<file path="src/rtl/shift_pipe_ctrl.sv">
// Two-stage shift pipeline: stage 1 registers the request, stage 2 registers the
// shifted result and flags. Full valid/ready backpressure, at most two in flight.
module shift_pipe_ctrl #(
    parameter int N = 8
) (
    input  logic         clk,
    input  logic         rst,
    input  logic         in_valid,
    output logic         in_ready,
    input  logic [1:0]   op,
    input  logic [N-1:0] a,
    input  logic [N-1:0] b,
    output logic         out_valid,
    input  logic         out_ready,
    output logic [N-1:0] result,
    output logic         sat,
    output logic         zero,
    output logic [7:0]   count
);
    localparam int LOGN = $clog2(N);

    typedef enum logic [1:0] {OP_SLL = 2'd0, OP_SRL = 2'd1, OP_SRA = 2'd2, OP_ROR = 2'd3} op_e;

    logic         s1_valid, s2_valid, s2_free;
    op_e          s1_op;
    logic [N-1:0] s1_a, s1_b;

    assign s2_free   = !s2_valid || out_ready;
    assign in_ready  = !s1_valid || s2_free;
    assign out_valid = s2_valid;

    logic [LOGN-1:0] amt;
    logic            big;
    logic [N-1:0]    a_rev, sll_rev, sll_y, srl_y, sra_y, ror_y;

    assign amt = s1_b[LOGN-1:0];
    assign big = |s1_b[N-1:LOGN];

    // Left shift reuses the right-shift network on the bit-reversed operand.
    for (genvar i = 0; i < N; i++) begin : g_rev
        assign a_rev[i] = s1_a[N-1-i];
        assign sll_y[i] = sll_rev[N-1-i];
    end

    shr_net #(.N(N), .LOGN(LOGN)) u_sll (.a(a_rev), .sh(amt), .rot(1'b0), .fill(1'b0), .y(sll_rev));
    shr_net #(.N(N), .LOGN(LOGN)) u_srl (.a(s1_a),  .sh(amt), .rot(1'b0), .fill(1'b0), .y(srl_y));
    shr_net #(.N(N), .LOGN(LOGN)) u_ror (.a(s1_a),  .sh(amt), .rot(1'b1), .fill(1'b0), .y(ror_y));
    sran    #(.N(N))              u_sra (.a(s1_a),  .b(s1_b), .y(sra_y));

    logic [N-1:0] c_res;
    logic         c_sat;

    always_comb begin
        c_res = '0;
        c_sat = big;
        case (s1_op)
            OP_SLL: c_res = big ? '0 : sll_y;
            OP_SRL: c_res = big ? '0 : srl_y;
            OP_SRA: c_res = sra_y;
            OP_ROR: begin
                c_res = ror_y;
                c_sat = 1'b0;
            end
            default: c_res = '0;
        endcase
    end

    always_ff @(posedge clk) begin
        if (rst) begin
            s1_valid <= 1'b0;
            s1_op    <= OP_SLL;
            s1_a     <= '0;
            s1_b     <= '0;
            s2_valid <= 1'b0;
            result   <= '0;
            sat      <= 1'b0;
            zero     <= 1'b0;
            count    <= '0;
        end else begin
            if (in_valid && in_ready) begin
                s1_valid <= 1'b1;
                s1_op    <= op_e'(op);
                s1_a     <= a;
                s1_b     <= b;
            end else if (s2_free) begin
                s1_valid <= 1'b0;
            end
            if (s2_free) begin
                s2_valid <= s1_valid;
                if (s1_valid) begin
                    result <= c_res;
                    sat    <= c_sat;
                    zero   <= (c_res == '0);
                end
            end
            if (s2_valid && out_ready)
                count <= count + 8'd1;
        end
    end
endmodule

// Arithmetic right shift with sign fill once the full-width amount reaches N.
module sran #(
    parameter int N = 8
) (
    input  logic [N-1:0] a,
    input  logic [N-1:0] b,
    output logic [N-1:0] y
);
    localparam int LOGN = $clog2(N);
    logic [N-1:0] net_y;

    shr_net #(.N(N), .LOGN(LOGN)) u_net (.a(a), .sh(b[LOGN-1:0]), .rot(1'b0), .fill(a[N-1]), .y(net_y));
    assign y = (|b[N-1:LOGN]) ? {N{a[N-1]}} : net_y;
endmodule

// Log-depth right shifter of mux2x1 cells; bits shifted in come from the
// wrapped operand (rotate) or from the fill bit.
module shr_net #(
    parameter int N    = 8,
    parameter int LOGN = 3
) (
    input  logic [N-1:0]    a,
    input  logic [LOGN-1:0] sh,
    input  logic            rot,
    input  logic            fill,
    output logic [N-1:0]    y
);
    for (genvar k = 0; k < LOGN; k++) begin : g_stg
        logic [N-1:0] src, dst;
        if (k == 0) begin : g_first
            assign src = a;
        end else begin : g_next
            assign src = g_stg[k-1].dst;
        end
        for (genvar i = 0; i < N; i++) begin : g_bit
            logic hi;
            if (i + (1 << k) < N) begin : g_in
                assign hi = src[i + (1 << k)];
            end else begin : g_wrap
                assign hi = rot ? src[i + (1 << k) - N] : fill;
            end
            mux2x1 u_mux (.d0(src[i]), .d1(hi), .s(sh[k]), .y(dst[i]));
        end
    end
    assign y = g_stg[LOGN-1].dst;
endmodule

module mux2x1 (
    input  logic d0,
    input  logic d1,
    input  logic s,
    output logic y
);
    assign y = s ? d1 : d0;
endmodule

</file>
<file path="config.mk">
export PLATFORM = ihp-sg13g2
export DESIGN_NAME = shift_pipe_ctrl
export DESIGN_NICKNAME = d
export VERILOG_FILES = /design/src/rtl/shift_pipe_ctrl.sv
export SDC_FILE = /design/constraint.sdc
export NUM_CORES = 1
export LEC_CHECK = 0
export ABC_CLOCK_PERIOD_IN_PS = 1960
export BUFFER_PORTS_ARGS = -buffer_cell sg13g2_buf_1
export CAP_MARGIN = 30
export CORE_MARGIN = 25
export CORE_UTILIZATION = 44
export CTS_BUF_LIST = sg13g2_buf_8
export CTS_CLUSTER_SIZE = 8
export DETAILED_ROUTE_END_ITERATION = 8
export PLACE_DENSITY = 0.7
export SETUP_SLACK_MARGIN = 0.05
export SYNTH_ARGS = -nofsm -noshare
export SYNTH_HDL_FRONTEND = slang
export SYNTH_SLANG_ARGS = --single-unit
export TNS_END_PERCENT = 50
</file>
<file path="constraint.sdc">
create_clock -name clk -period 1.96 [get_ports clk]
set_input_delay 0.294 -clock clk [delete_from_list [all_inputs] [get_ports clk]]
set_output_delay 0.294 -clock clk [all_outputs]
set_load 0.1 [all_outputs]
</file>
# Word-level counts from Yosys, hierarchy flattened
# Cells that the tools add are included.
[classes]
n_addsub = 1
eq_ne = 3
mux = 74
reduce_logical = 11
[ops]
columns = ["operator", "n"]
rows = [
  ["two-way mux 1 bit", 70],
  ["case mux 8 bit (4 select lines)", 1],
  ["two-way mux 8 bit", 2],
  ["adder 8 x 1 -> 8 bit, second input constant", 1],
  ["zero test 8 bit", 1],
  ["two-way mux 7 bit", 1],
  ["OR reduction 5 bit", 1],
  ["== test 2 bit, second input constant", 2],
  ["== test 2 x 1 -> 1 bit, second input constant", 1],
  ["logical AND 1 bit", 2],
  ["zero test 1 bit", 2],
  ["zero test 2 bit", 1],
  ["logical OR 1 bit", 2],
  ["AND reduction 2 bit", 1],
  ["nonzero test 2 bit", 1],
]
[totals]
ff_bits = 38
inputBits = 22
output_inout_bits = 20
word_cells = 98

# Logic depth before layout (Yosys ltp)
# Gate-level depths: netlist (run 1).
[logic_depth]
ltp_word = 6
mapped_depth = 9
mapped_depth_nobuf = 7

# Cells and area by module
# Synthesis (run 1) repeated with hierarchy kept, for this count alone.
[unflattened]
hier_cells = 364
area_unflattened_um2 = 6254.0
[modules_own_cells]
columns = ["module", "instances", "cells_each", "area_each_um2", "seq_area_each_um2"]
rows = [
  ["shift_pipe_ctrl", 1, 214, 3614.0, 1861.6],
  ["mux2x1", 96, 1, 18.1, 0.0],
  ["shr_net", 4, 8, 172.4, 0.0],
  ["sran", 1, 22, 208.7, 0.0],
]

# Worst setup path before layout (run 1)
# OpenSTA, ideal clock, no wires.
[synth_timing]
path_type = "flip-flop to flip-flop"
start = "register s2_valid, in the netlist out_valid"
end = "register s1_a[2]"
setup_time_ns = 0.126
t_arrival_ns = 1.592
required_time_ns = 1.834
setup_slack_ns = 0.242
path_stages_with_launch = 7
path_buffers = 1
period_less_slack_ns = 1.718
cell_sequence = "dfrbpq_1 -> nand2b_1 -> or2_1 -> nand2_1 -> buf_1 -> nand2_1 -> a21oi_1"
[synth_via]
elab_chain_cells = 4
[synth_rtl]
columns = ["element", "line", "text"]
rows = [
  ["start, declared", "24", "logic s1_valid, s2_valid, s2_free;"],
  ["start signal, assigned", "89", "s2_valid <= s1_valid;"],
  ["zero test 1 bit", "28", "assign s2_free = !s2_valid || out_ready;"],
  ["logical OR 1 bit", "28", ""],
  ["logical OR 1 bit", "29", "assign in_ready = !s1_valid || s2_free;"],
  ["via in_ready", "9", "output logic in_ready,"],
  ["logical AND 1 bit", "80", "if (in_valid && in_ready) begin"],
  ["end signal, assigned", "72", "s1_a <= '0;"],
  ["end signal, assigned", "83", "s1_a <= a;"],
  ["end, declared", "26", "logic [N-1:0] s1_a, s1_b;"],
]
# The timed path passes the listed nets, and every way through them passes these cells.
# A chain may end at the register's enable or synchronous reset.

# Worst setup path in the final report (run 1)
[layout_timing]
start = "register s1_b[0]"
end = "register zero"
[layout_via]
elab_chain_cells = 6
elab_cells_between_ends = 72
cone_classes = "mux (71); reduce/logical (1)"
[layout_rtl]
columns = ["element", "line", "text"]
rows = [
  ["start, declared", "26", ""],
  ["start signal, assigned", "73", "s1_b <= '0;"],
  ["start signal, assigned", "84", "s1_b <= b;"],
  ["two-way mux 1 bit (3 in series)", "155", "assign y = s ? d1 : d0;"],
  ["two-way mux 7 bit (tied with other cells)", "114", "assign y = (|b[N-1:LOGN]) ? {N{a[N-1]}} : net_y;"],
  ["case mux 8 bit (4 select lines) (*)", "56", "case (s1_op)"],
  ["zero test 8 bit (*)", "93", "zero <= (c_res == '0);"],
  ["end signal, assigned", "93", ""],
  ["end, declared", "17", "output logic zero,"],
]
# Mark *: on every way between the ends. The rest lies on a longest branch, timed or not.

==> results of run 1 <==
logic make-up after synthesis:
| kind of cell | share of synthesized area [%] |
|---|---|
| and+or+nand+nor | 24.5 |
| xor gates and xnor gates | 2.81 |
| AOI/OAI and AO/OA | 13.6 |
| DFF | 40.0 |
| buffers and inverters | 7.65 |
| other | 0.156 |
| muxes | 11.3 |
layout make-up:
class                   instances  share of cell area, %
clock buffers                   9                   3.97
clock inverters                 2                  0.204
inverters                       9                  0.916
multi-input cells             223                   45.4
flip-flops and latches         38                   34.8
tie cells                      38                   5.16
repair buffers                 68                   9.57
metal layers:
metal	vias to the layer above	wire, um	part of all wire, %	GRT usage (%)
Metal5	-	10	0.11	0
Metal4	2	314	3.5	0
Metal3	54	3610	40	7.99
Metal2	975	5000	56	14.4
Metal1	1211	-	-	-
state kept, by name, indices dropped and copies added (netlist names):
name	flops
zero	1
count	8
result	8
s1_valid	1
out_valid	1
sat	1
s1_b	8
s1_a	8
s1_op	2
power by group:
part	switching, mW	internal [mW]	total [mW]
Combinational	0.165	0.101	0.266
Clock	0.207	0.339	0.547
Sequential	0.0230	1.09	1.11
Total	0.395	1.53	1.93
cell usage in the layout (no fill, tap or decap), drive strengths merged, types with 3 or more instances in the layout:
| cell | Yosys | final |
|---|---|---|
| a21o | 8 | 8 |
| a21oi | 32 | 32 |
| a221oi | 9 | 9 |
| a22oi | 3 | 3 |
| and2 | 7 | 7 |
| buf | 21 | 77 |
| dfrbpq | 38 | 38 |
| inv | 9 | 11 |
| mux2 | 10 | 10 |
| mux4 | 9 | 9 |
| nand2 | 56 | 56 |
| nand2b | 6 | 6 |
| nand3 | 8 | 8 |
| nand3b | 3 | 3 |
| nand4 | 4 | 4 |
| nor2 | 28 | 28 |
| nor3 | 9 | 9 |
| nor4 | 3 | 3 |
| o21ai | 7 | 7 |
| or2 | 6 | 6 |
| tiehi | 1 | 38 |
| xnor2 | 4 | 4 |
| xor2 | 5 | 5 |
critical path: cells and delay by family, from the launching register on:
kind / cells / cell delay (ns)
flops: 1 / 0.35
mux: 1 / 0.19
buf+inv: 3 / 0.43
simple gates: 2 / 0.32
compound gates: 3 / 0.23
per-stage QoR:
step | util (%) | setup slack (ns) | std cells | power (mW)
2_1_floorplan | - | 0.242 | 329 | 1.34
3_3_place_gp | 51.0 | 0.381 | 376 | 1.38
3_5_place_dp | 51.0 | 0.331 | 376 | 1.39
4_1_cts | 53.2 | 0.307 | 387 | 1.95
5_1_grt | 53.2 | 0.189 | 387 | 2.00
6_report | 53.2 | 0.297 | 387 | 1.93
worst max-delay path by stage:
stage / to / startpoint / slack [ns] / depth (start not counted)
3_3_place_gp: zero$_SDFFE_PP0P_ / s1_b[0]$_SDFFE_PP0P_ / 0.38 / 9
5_1_grt: zero$_SDFFE_PP0P_ / s1_b[0]$_SDFFE_PP0P_ / 0.19 / 9
6_report: zero$_SDFFE_PP0P_ / s1_b[0]$_SDFFE_PP0P_ / 0.30 / 9
3_5_place_dp: zero$_SDFFE_PP0P_ / s1_b[0]$_SDFFE_PP0P_ / 0.33 / 9
2_1_floorplan: s1_a[2]$_SDFFE_PP0P_ / out_valid$_SDFFE_PP0P_ / 0.24 / 6
4_1_cts: zero$_SDFFE_PP0P_ / s1_b[0]$_SDFFE_PP0P_ / 0.31 / 9
==> results.py, run 1 <==
metrics = {
    "power": {
        "ir_drop_v": 0.00236,
        "power_density_mw_per_mm2": 361,
        "p_leak_nw": 314,
    },
    "floorplan": {
        "rows": 26,
        "die_w_um": 153,
        "fp.dieH_um": 153,
        "start_util_pct": 46.3,
        "fp.coreArea_mm2": 0.0100,
        "die-area_mm2": 0.0233,
        "tap_cells": 0,
        "ios": 42,
    },
    "timing": {
        "worst_pin_slew_ns": 0.434,
        "timing.final.crit_share_pct": 84.9,
        "max_slew_margin_pct": 82.7,
        "finalHoldViolCount": 0,
        "slew_viol_final": 0,
        "finalSetupViolCount": 0,
        "drv_fanout": 0,
        "fin_crit_ns": 1.66,
        "finalSetupTns_ns": 0,
        "max_freq_ghz": 0.601,
        "rsz0062_at_grt": "false",
        "fin_hold_ws_ns": 0.285,
        "clock_skew_ns": 0.00304,
    },
    "cells_and_area": {
        "diodes": 0,
        "final_area_mm2": 0.00535,
        "syn_to_final_growth_pct": 15.0,
        "multi_input_area_mm2": 0.00243,
        "seqCellArea_mm2": 0.00186,
        "n_fill_cell": 589,
        "drive_above_1_share_pct": 4.65,
        "nNetsFinal": 409,
    },
    "critical_path": {
        "worstSetupStartpointType": "flip-flop",
        "reg2reg_to": "zero$_SDFFE_PP0P_",
        "crit_slowest_cell": "dfrbpq_1",
        "required_ns": 2.00,
        "cp_slowest_stage_delay_ns": 0.35,
        "crit_arrival_ns": 1.71,
        "r2r_setup_slack_ns": 0.30,
        "critPathMaxFanout": 8,
        "cp-end-kind": "flip-flop",
        "r2r-start": "s1_b[0]$_SDFFE_PP0P_",
        "path_class": "reg -> reg",
        "crit_chain": "buf_2 -> buf_8 -> buf_1 -> mux2_1 -> a21oi_1 -> a22oi_1 -> nand3b_1 -> or3_1 -> o21ai_1",
        "worstRegToRegCells": 9,
    },
    "clock_tree": {
        "ctsResizeCount": 0,
        "cts_buffers": 9,
        "root_buffer": "buf_8",
        "cts_hold_buf": 0,
        "cts_buffer_depth": 2,
        "clkLatencyLatePin_ns": 0.17,
        "clock-sinks": 38,
        "htree_num_levels": 3,
        "post-cts-setup-buffers": 0,
        "cts_tree": "done",
        "clk_pin_slew_ns": 0.03,
    },
    "logic_synthesis": {
        "yosysSeqAreaShare_pct": 40.0,
        "ys_types": 36,
        "ys_ff_latch": 38,
        "yosys.area.top_type": "dfrbpq_1",
        "ys.flop_type": "dfrbpq_1",
        "syn_inst": 292,
        "ys_warn_count": 1,
        "synth.avg_cell_area_um2": 15.9,
        "synth_area_mm2": 0.00465,
        "yosys.area.top_type_share_pct": 40.0,
        "synth_most_common_cell": "nand2_1",
        "synth_common_cells": "55 x nand2_1, 38 x dfrbpq_1, 30 x a21oi_1, 28 x nor2_1, 10 x mux2_1",
        "synthTopCellsByArea": "dfrbpq_1 40%, nand2_1 8.6%, mux4_1 7.4%, a21oi_1 5.9%, nor2_1 4.4%",
    },
    "hold_path": {
        "hold_depth": 3,
        "hold_class": "in -> reg",
        "worstHoldStart": "b[4]",
        "worstHoldEndpoint": "s1_b[4]$_SDFFE_PP0P_",
    },
    "placed_design": {
        "post_dp_cell_area_mm2": 0.00512,
        "place.gp.congestion": 0.488,
        "numPortBuffers": 41,
        "dp_hpwl_um": 7180,
    },
    "drt": {
        "drtAntennaViolNets": 0,
        "vias": 2242,
        "viasPerCell": 5.79,
        "firstDrtPassIters": 4,
        "wl_per_cell_um": 23.1,
        "detail_route.iter0.violations": 115,
        "drc": 0,
        "routed_wirelength_um": 8930,
    },
    "global_route": {
        "grt_pass1_wl_um": 14300,
        "grtUsageTotal_pct": 5.40,
        "antenna_found_initial": 0,
        "grt_max_degree": 9,
        "grt_overflow": 0,
        "grt_pass1_vias": 2273,
    },
    "run": {
        "cap_viol_max_count": 0,
    },
    "outcome": {
        "outcome": "finished clean",
    },
}
Power figures use the tool's default switching activity.
==> run 2, diff against run 1 <==
ABC_CLOCK_PERIOD_IN_PS = 1700   (was 1960)
clock period = 1.7 ns   (was 1.96 ns; I/O delays follow)
==> run 2 against run 1 <==
Non-clock buffer count up 2. Global-route usage grew 0.32 points. Register-to-register slack lost 0.10 ns. Final area increased by 0.24%. Setup slack got worse by 0.10 ns. Flip-flop and latch count unchanged. First-iteration DRC count is 24% higher. Final cell count up 0.52%. Worst hold slack worse by 0.035 ns. Utilization rose by 0.13 points. Critical path type unchanged. Largest cell class unchanged. Critical endpoint unchanged.
==> results.py, run 2 (same netlist as run 1, synthesis figures left out) <==
metrics = {
    "outcome": {
        "outcome": "finished clean",
    },
    "global_route": {
        "antenna_found_initial": 0,
        "metal4_usage_pct": 0.115,
        "grtUsageTotal_pct": 5.72,
        "grt_overflow": 0,
        "grt_use_metal3_pct": 8.16,
        "grt_pass1_vias": 2331,
        "grt_pass1_wl_um": 15000,
        "grt_max_degree": 9,
        "use_metal2_pct": 15.5,
        "grt-busiest-layer": "Metal2",
    },
    "power": {
        "p_int_mw": 1.77,
        "ir_drop_v": 0.00686,
        "pwr-share-comb_pct": 14.0,
        "seq_power_share_pct": 57.6,
        "switching_share_pct": 20.9,
        "power_density_mw_per_mm2": 417,
        "switchingPower_mw": 0.467,
        "clockPowerShare_pct": 28.4,
        "p_leak_nw": 312,
    },
    "placed_design": {
        "pre_cts_ws_ns": 0.180,
        "dp_hpwl_um": 7610,
        "numPortBuffers": 41,
        "place.gp.congestion": 0.511,
    },
    "drt": {
        "drc": 0,
        "viasPerCell": 5.94,
        "routed_wirelength_um": 9470,
        "wl_per_cell_um": 24.3,
        "drtAntennaViolNets": 0,
        "firstDrtPassIters": 4,
        "vias": 2311,
        "detail_route.iter0.violations": 143,
    },
    "critical_path": {
        "required_ns": 1.74,
        "crit_arrival_ns": 1.55,
        "worstRegToRegCells": 7,
        "worstSetupStartpointType": "flip-flop",
        "crit_path_end": "zero$_SDFFE_PP0P_",
        "startpoint": "s1_b[1]$_SDFFE_PP0P_",
        "r2r-start": "s1_b[1]$_SDFFE_PP0P_",
        "r2r_setup_slack_ns": 0.19,
        "path_class": "reg -> reg",
        "cp-end-kind": "flip-flop",
        "critPathMaxFanout": 8,
        "reg2reg_to": "zero$_SDFFE_PP0P_",
    },
    "floorplan": {
        "fp.coreArea_mm2": 0.0100,
        "die-area_mm2": 0.0233,
        "ios": 42,
        "tap_cells": 0,
        "rows": 26,
        "fp.dieH_um": 153,
        "die_w_um": 153,
        "start_util_pct": 46.3,
    },
    "clock_tree": {
        "root_buffer": "buf_8",
        "clock-sinks": 38,
        "htree_num_levels": 3,
        "cts_buffer_depth": 2,
        "cts_buffers": 9,
        "cts_tree": "done",
        "clkLatencyLatePin_ns": 0.17,
        "clk_pin_slew_ns": 0.03,
    },
    "timing": {
        "max_freq_ghz": 0.663,
        "fin_crit_ns": 1.51,
        "worst_pin_slew_ns": 0.429,
        "timing.final.crit_share_pct": 88.7,
        "rsz0062_at_grt": "false",
        "fin_ws_ns": 0.192,
        "max_slew_margin_pct": 82.9,
        "drv_fanout": 0,
        "finalSetupTns_ns": 0,
        "finalHoldViolCount": 0,
        "clock_skew_ns": 0.00567,
        "slew_viol_final": 0,
        "finalSetupViolCount": 0,
    },
    "hold_path": {
        "hold_class": "in -> reg",
    },
    "cells_and_area": {
        "final_util_pct": 53.3,
        "nNetsFinal": 411,
        "diodes": 0,
        "layout_commonest_cell": "buf_1",
        "drive_above_1_share_pct": 5.66,
        "syn_to_final_growth_pct": 15.3,
        "final_cell_mix": "66 x buf_1, 55 x nand2_1, 38 x tiehi, 37 x dfrbpq_1, 30 x a21oi_1",
    },
    "run": {
        "cap_viol_max_count": 0,
    },
}
-- run 2: changes by cell type in the layout (fill, tap and decap cells not counted), sizes merged --
cell  change
buf       +2
-- run 2: what timing repair did --
action / CTS / global route
hold buffers: 0 / 0
resized for setup: 0 / 3
hold endpoints to repair: 0 / 0
setup endpoints to repair: 0 / 1
setup buffers: 0 / 0
-- run 2: routing by layer --
metal / routed length [um] / vias to the layer above
Metal1: - / 1216
Metal2: 5230 / 1027
Metal3: 3850 / 68
Metal4: 390 / 0
Metal5: 0 / -
-- run 2: through the flow --
stage	instance area [um2]	cells	total power, mW	hold slack, ns
after floorplan	4920	329	1.54	0.291
after global placement	5130	378	1.60	0.289
after detailed placement	5130	378	1.60	0.292
after CTS	5350	389	2.25	0.242
after global routing	5360	389	2.33	0.243
final	5360	389	2.23	0.250
-- run 2: critical path: stages (launching register included) --
cell      delay [ns]
dfrbpq_1        0.26
buf_2           0.19
buf_1           0.13
mux4_1          0.25
a221oi_1        0.20
a21oi_1         0.13
or3_1           0.16
o21ai_1         0.07
-- run 2: power groups by stage --
stage,Sequential [mW],Clock [mW],Combinational [mW]
after detailed placement,1.30,0,0.307
final,1.29,0.635,0.313
after CTS,1.29,0.653,0.308
after global routing,1.29,0.696,0.340
after global placement,1.29,0,0.303
after floorplan,1.34,0,0.209
-- run 2: worst min path at each step --
stage / from / end / slack (ns) / cells after the start
6_report: a[7] / s1_a[7]$_SDFFE_PP0P_ / 0.25 / 3
3_3_place_gp: result[7]$_SDFFE_PP0P_ / result[7]$_SDFFE_PP0P_ / 0.29 / 2
5_1_grt: b[7] / s1_b[7]$_SDFFE_PP0P_ / 0.24 / 3
4_1_cts: b[3] / s1_b[3]$_SDFFE_PP0P_ / 0.24 / 3
2_1_floorplan: s1_valid$_SDFFE_PP0P_ / out_valid$_SDFFE_PP0P_ / 0.29 / 2
3_5_place_dp: zero$_SDFFE_PP0P_ / zero$_SDFFE_PP0P_ / 0.29 / 2
-- run 2: area by class of cell --
class / instances / area [um2]
flip-flops and latches: 38 / 1860
fillers: 581 / 4690
tie cells: 38 / 276
clock buffers: 9 / 212
multi-input cells: 223 / 2430
clock inverters: 2 / 10.9
repair buffers: 70 / 521
inverters: 9 / 49.0
==> run 3, diff against run 2 <==
ABC_CLOCK_PERIOD_IN_PS = 1800   (was 1700)
GPL_ROUTABILITY_DRIVEN = 1   (was not set)
clock period = 1.8 ns   (was 1.7 ns; I/O delays follow)
==> run 3 against run 2 <==
Final area about the same. Sequential share of layout area about the same. Die area unchanged. Combinational power down 6%. Critical path type unchanged.
==> results.py, run 3 (same netlist as run 1, synthesis figures left out) <==
metrics = {
    "power": {
        "p_leak_nw": 312,
        "finalPower_mw": 2.09,
        "power_density_mw_per_mm2": 391,
        "ir_drop_v": 0.00412,
    },
    "timing": {
        "fin_crit_ns": 1.57,
        "rsz0062_at_grt": "false",
        "worst_pin_slew_ns": 0.441,
        "clock_skew_ns": 0.00507,
        "fin_hold_ws_ns": 0.266,
        "finalHoldViolCount": 0,
        "finalSetupTns_ns": 0,
        "max_freq_ghz": 0.637,
        "fin_ws_ns": 0.230,
        "finalSetupViolCount": 0,
        "drv_fanout": 0,
        "slew_viol_final": 0,
        "timing.final.crit_share_pct": 87.2,
        "max_slew_margin_pct": 82.4,
    },
    "critical_path": {
        "cp_num_buf_inv": 2,
        "cpMostUsedCell": "buf_1",
        "cp_slowest_stage_delay_ns": 0.26,
        "r2r-start": "s1_b[0]$_SDFFE_PP0P_",
        "critPathMaxFanout": 7,
        "worstRegToRegCells": 8,
        "crit_slowest_cell": "buf_1",
        "crit_chain": "buf_1 -> buf_1 -> mux4_1 -> a221oi_1 -> a21oi_1 -> nor2_1 -> nand4_1 -> o21ai_1",
        "path_class": "reg -> reg",
        "crit_family": "buffers and inverters",
        "worstSetupStartpointType": "flip-flop",
        "required_ns": 1.85,
        "r2r_setup_slack_ns": 0.23,
        "worstSetupPathDepth": 8,
        "reg2reg_to": "zero$_SDFFE_PP0P_",
        "crit_arrival_ns": 1.62,
        "cp-end-kind": "flip-flop",
    },
    "placed_design": {
        "post_dp_cell_area_mm2": 0.00514,
        "dp_hpwl_um": 7600,
        "place.gp.congestion": 0.493,
        "dpl.cell_count": 380,
        "pre_cts_ws_ns": 0.251,
        "numPortBuffers": 41,
    },
    "hold_path": {
        "worstHoldStart": "a[6]",
        "worstHoldEndpoint": "s1_a[6]$_SDFFE_PP0P_",
        "hold_class": "in -> reg",
        "hold_depth": 3,
    },
    "cells_and_area": {
        "diodes": 0,
        "final_area_mm2": 0.00536,
        "final_util_pct": 53.4,
        "drive_above_1_share_pct": 4.60,
        "nNetsFinal": 413,
        "syn_to_final_growth_pct": 15.3,
        "layout_commonest_cell": "buf_1",
        "final_cell_mix": "70 x buf_1, 55 x nand2_1, 38 x dfrbpq_1, 38 x tiehi, 30 x a21oi_1",
        "final_cells": 391,
    },
    "floorplan": {
        "fp.dieH_um": 153,
        "tap_cells": 0,
        "rows": 26,
        "ios": 42,
        "die_w_um": 153,
        "start_util_pct": 46.3,
        "fp.coreArea_mm2": 0.0100,
        "die-area_mm2": 0.0233,
    },
    "clock_tree": {
        "root_buffer": "buf_8",
        "cts_tree": "done",
        "cts_hold_buf": 0,
        "cts_buffers": 9,
        "clkLatencyLatePin_ns": 0.17,
        "ctsResizeCount": 0,
        "post-cts-setup-buffers": 0,
        "htree_num_levels": 3,
        "clock-sinks": 38,
        "clk_pin_slew_ns": 0.03,
        "cts_buffer_depth": 2,
    },
    "run": {
        "cap_viol_max_count": 0,
    },
    "drt": {
        "vias": 2339,
        "detail_route.iter0.violations": 133,
        "firstDrtPassIters": 4,
        "drtAntennaViolNets": 0,
        "drc": 0,
        "wl_per_cell_um": 23.9,
        "viasPerCell": 5.98,
        "routed_wirelength_um": 9360,
    },
    "outcome": {
        "outcome": "finished clean",
    },
    "global_route": {
        "grt_pass1_wl_um": 15000,
        "grtUsageTotal_pct": 5.67,
        "grt_max_degree": 9,
        "antenna_found_initial": 0,
        "grt_pass1_vias": 2391,
        "grt_overflow": 0,
    },
}
[run 3: per-layer routing]
metal	vias up	wire length (um)	track usage, %
Metal4	3	418	0.289
Metal3	69	3790	8.06
Metal2	1051	5130	15.2
Metal1	1216	-	-
Metal5	-	18	0
[run 3: report_power, final]
group	total [mW]	switching [mW]	internal, mW
clock network	0.585	0.216	0.369
logic	0.295	0.184	0.110
registers	1.21	0.0259	1.19
[run 3: worst max path at each step]
| stage | from | slack [ns] | to |
|---|---|---|---|
| 2_1_floorplan | out_valid$_SDFFE_PP0P_ | 0.08 | s1_a[2]$_SDFFE_PP0P_ |
| 3_3_place_gp | s1_b[0]$_SDFFE_PP0P_ | 0.31 | zero$_SDFFE_PP0P_ |
| 3_5_place_dp | s1_b[0]$_SDFFE_PP0P_ | 0.25 | zero$_SDFFE_PP0P_ |
| 4_1_cts | s1_b[0]$_SDFFE_PP0P_ | 0.24 | zero$_SDFFE_PP0P_ |
| 5_1_grt | s1_b[0]$_SDFFE_PP0P_ | 0.13 | zero$_SDFFE_PP0P_ |
| 6_report | s1_b[0]$_SDFFE_PP0P_ | 0.23 | zero$_SDFFE_PP0P_ |
[run 3: final cells by class]
| class | instances | area, um2 |
|---|---|---|
| fillers | 594 | 4690 |
| tie cells | 38 | 276 |
| repair buffers | 72 | 526 |
| inverters | 9 | 49.0 |
| flip-flops and latches | 38 | 1860 |
| clock inverters | 2 | 10.9 |
| multi-input cells | 223 | 2430 |
| clock buffers | 9 | 212 |
[run 3: worst register-to-register path, delay by kind of cell, from the launching register on]
family	cells	stage delay (ns)
simple gates	2	0.20
buf+inv	2	0.48
compound gates	3	0.37
flops	1	0.24
mux	1	0.17
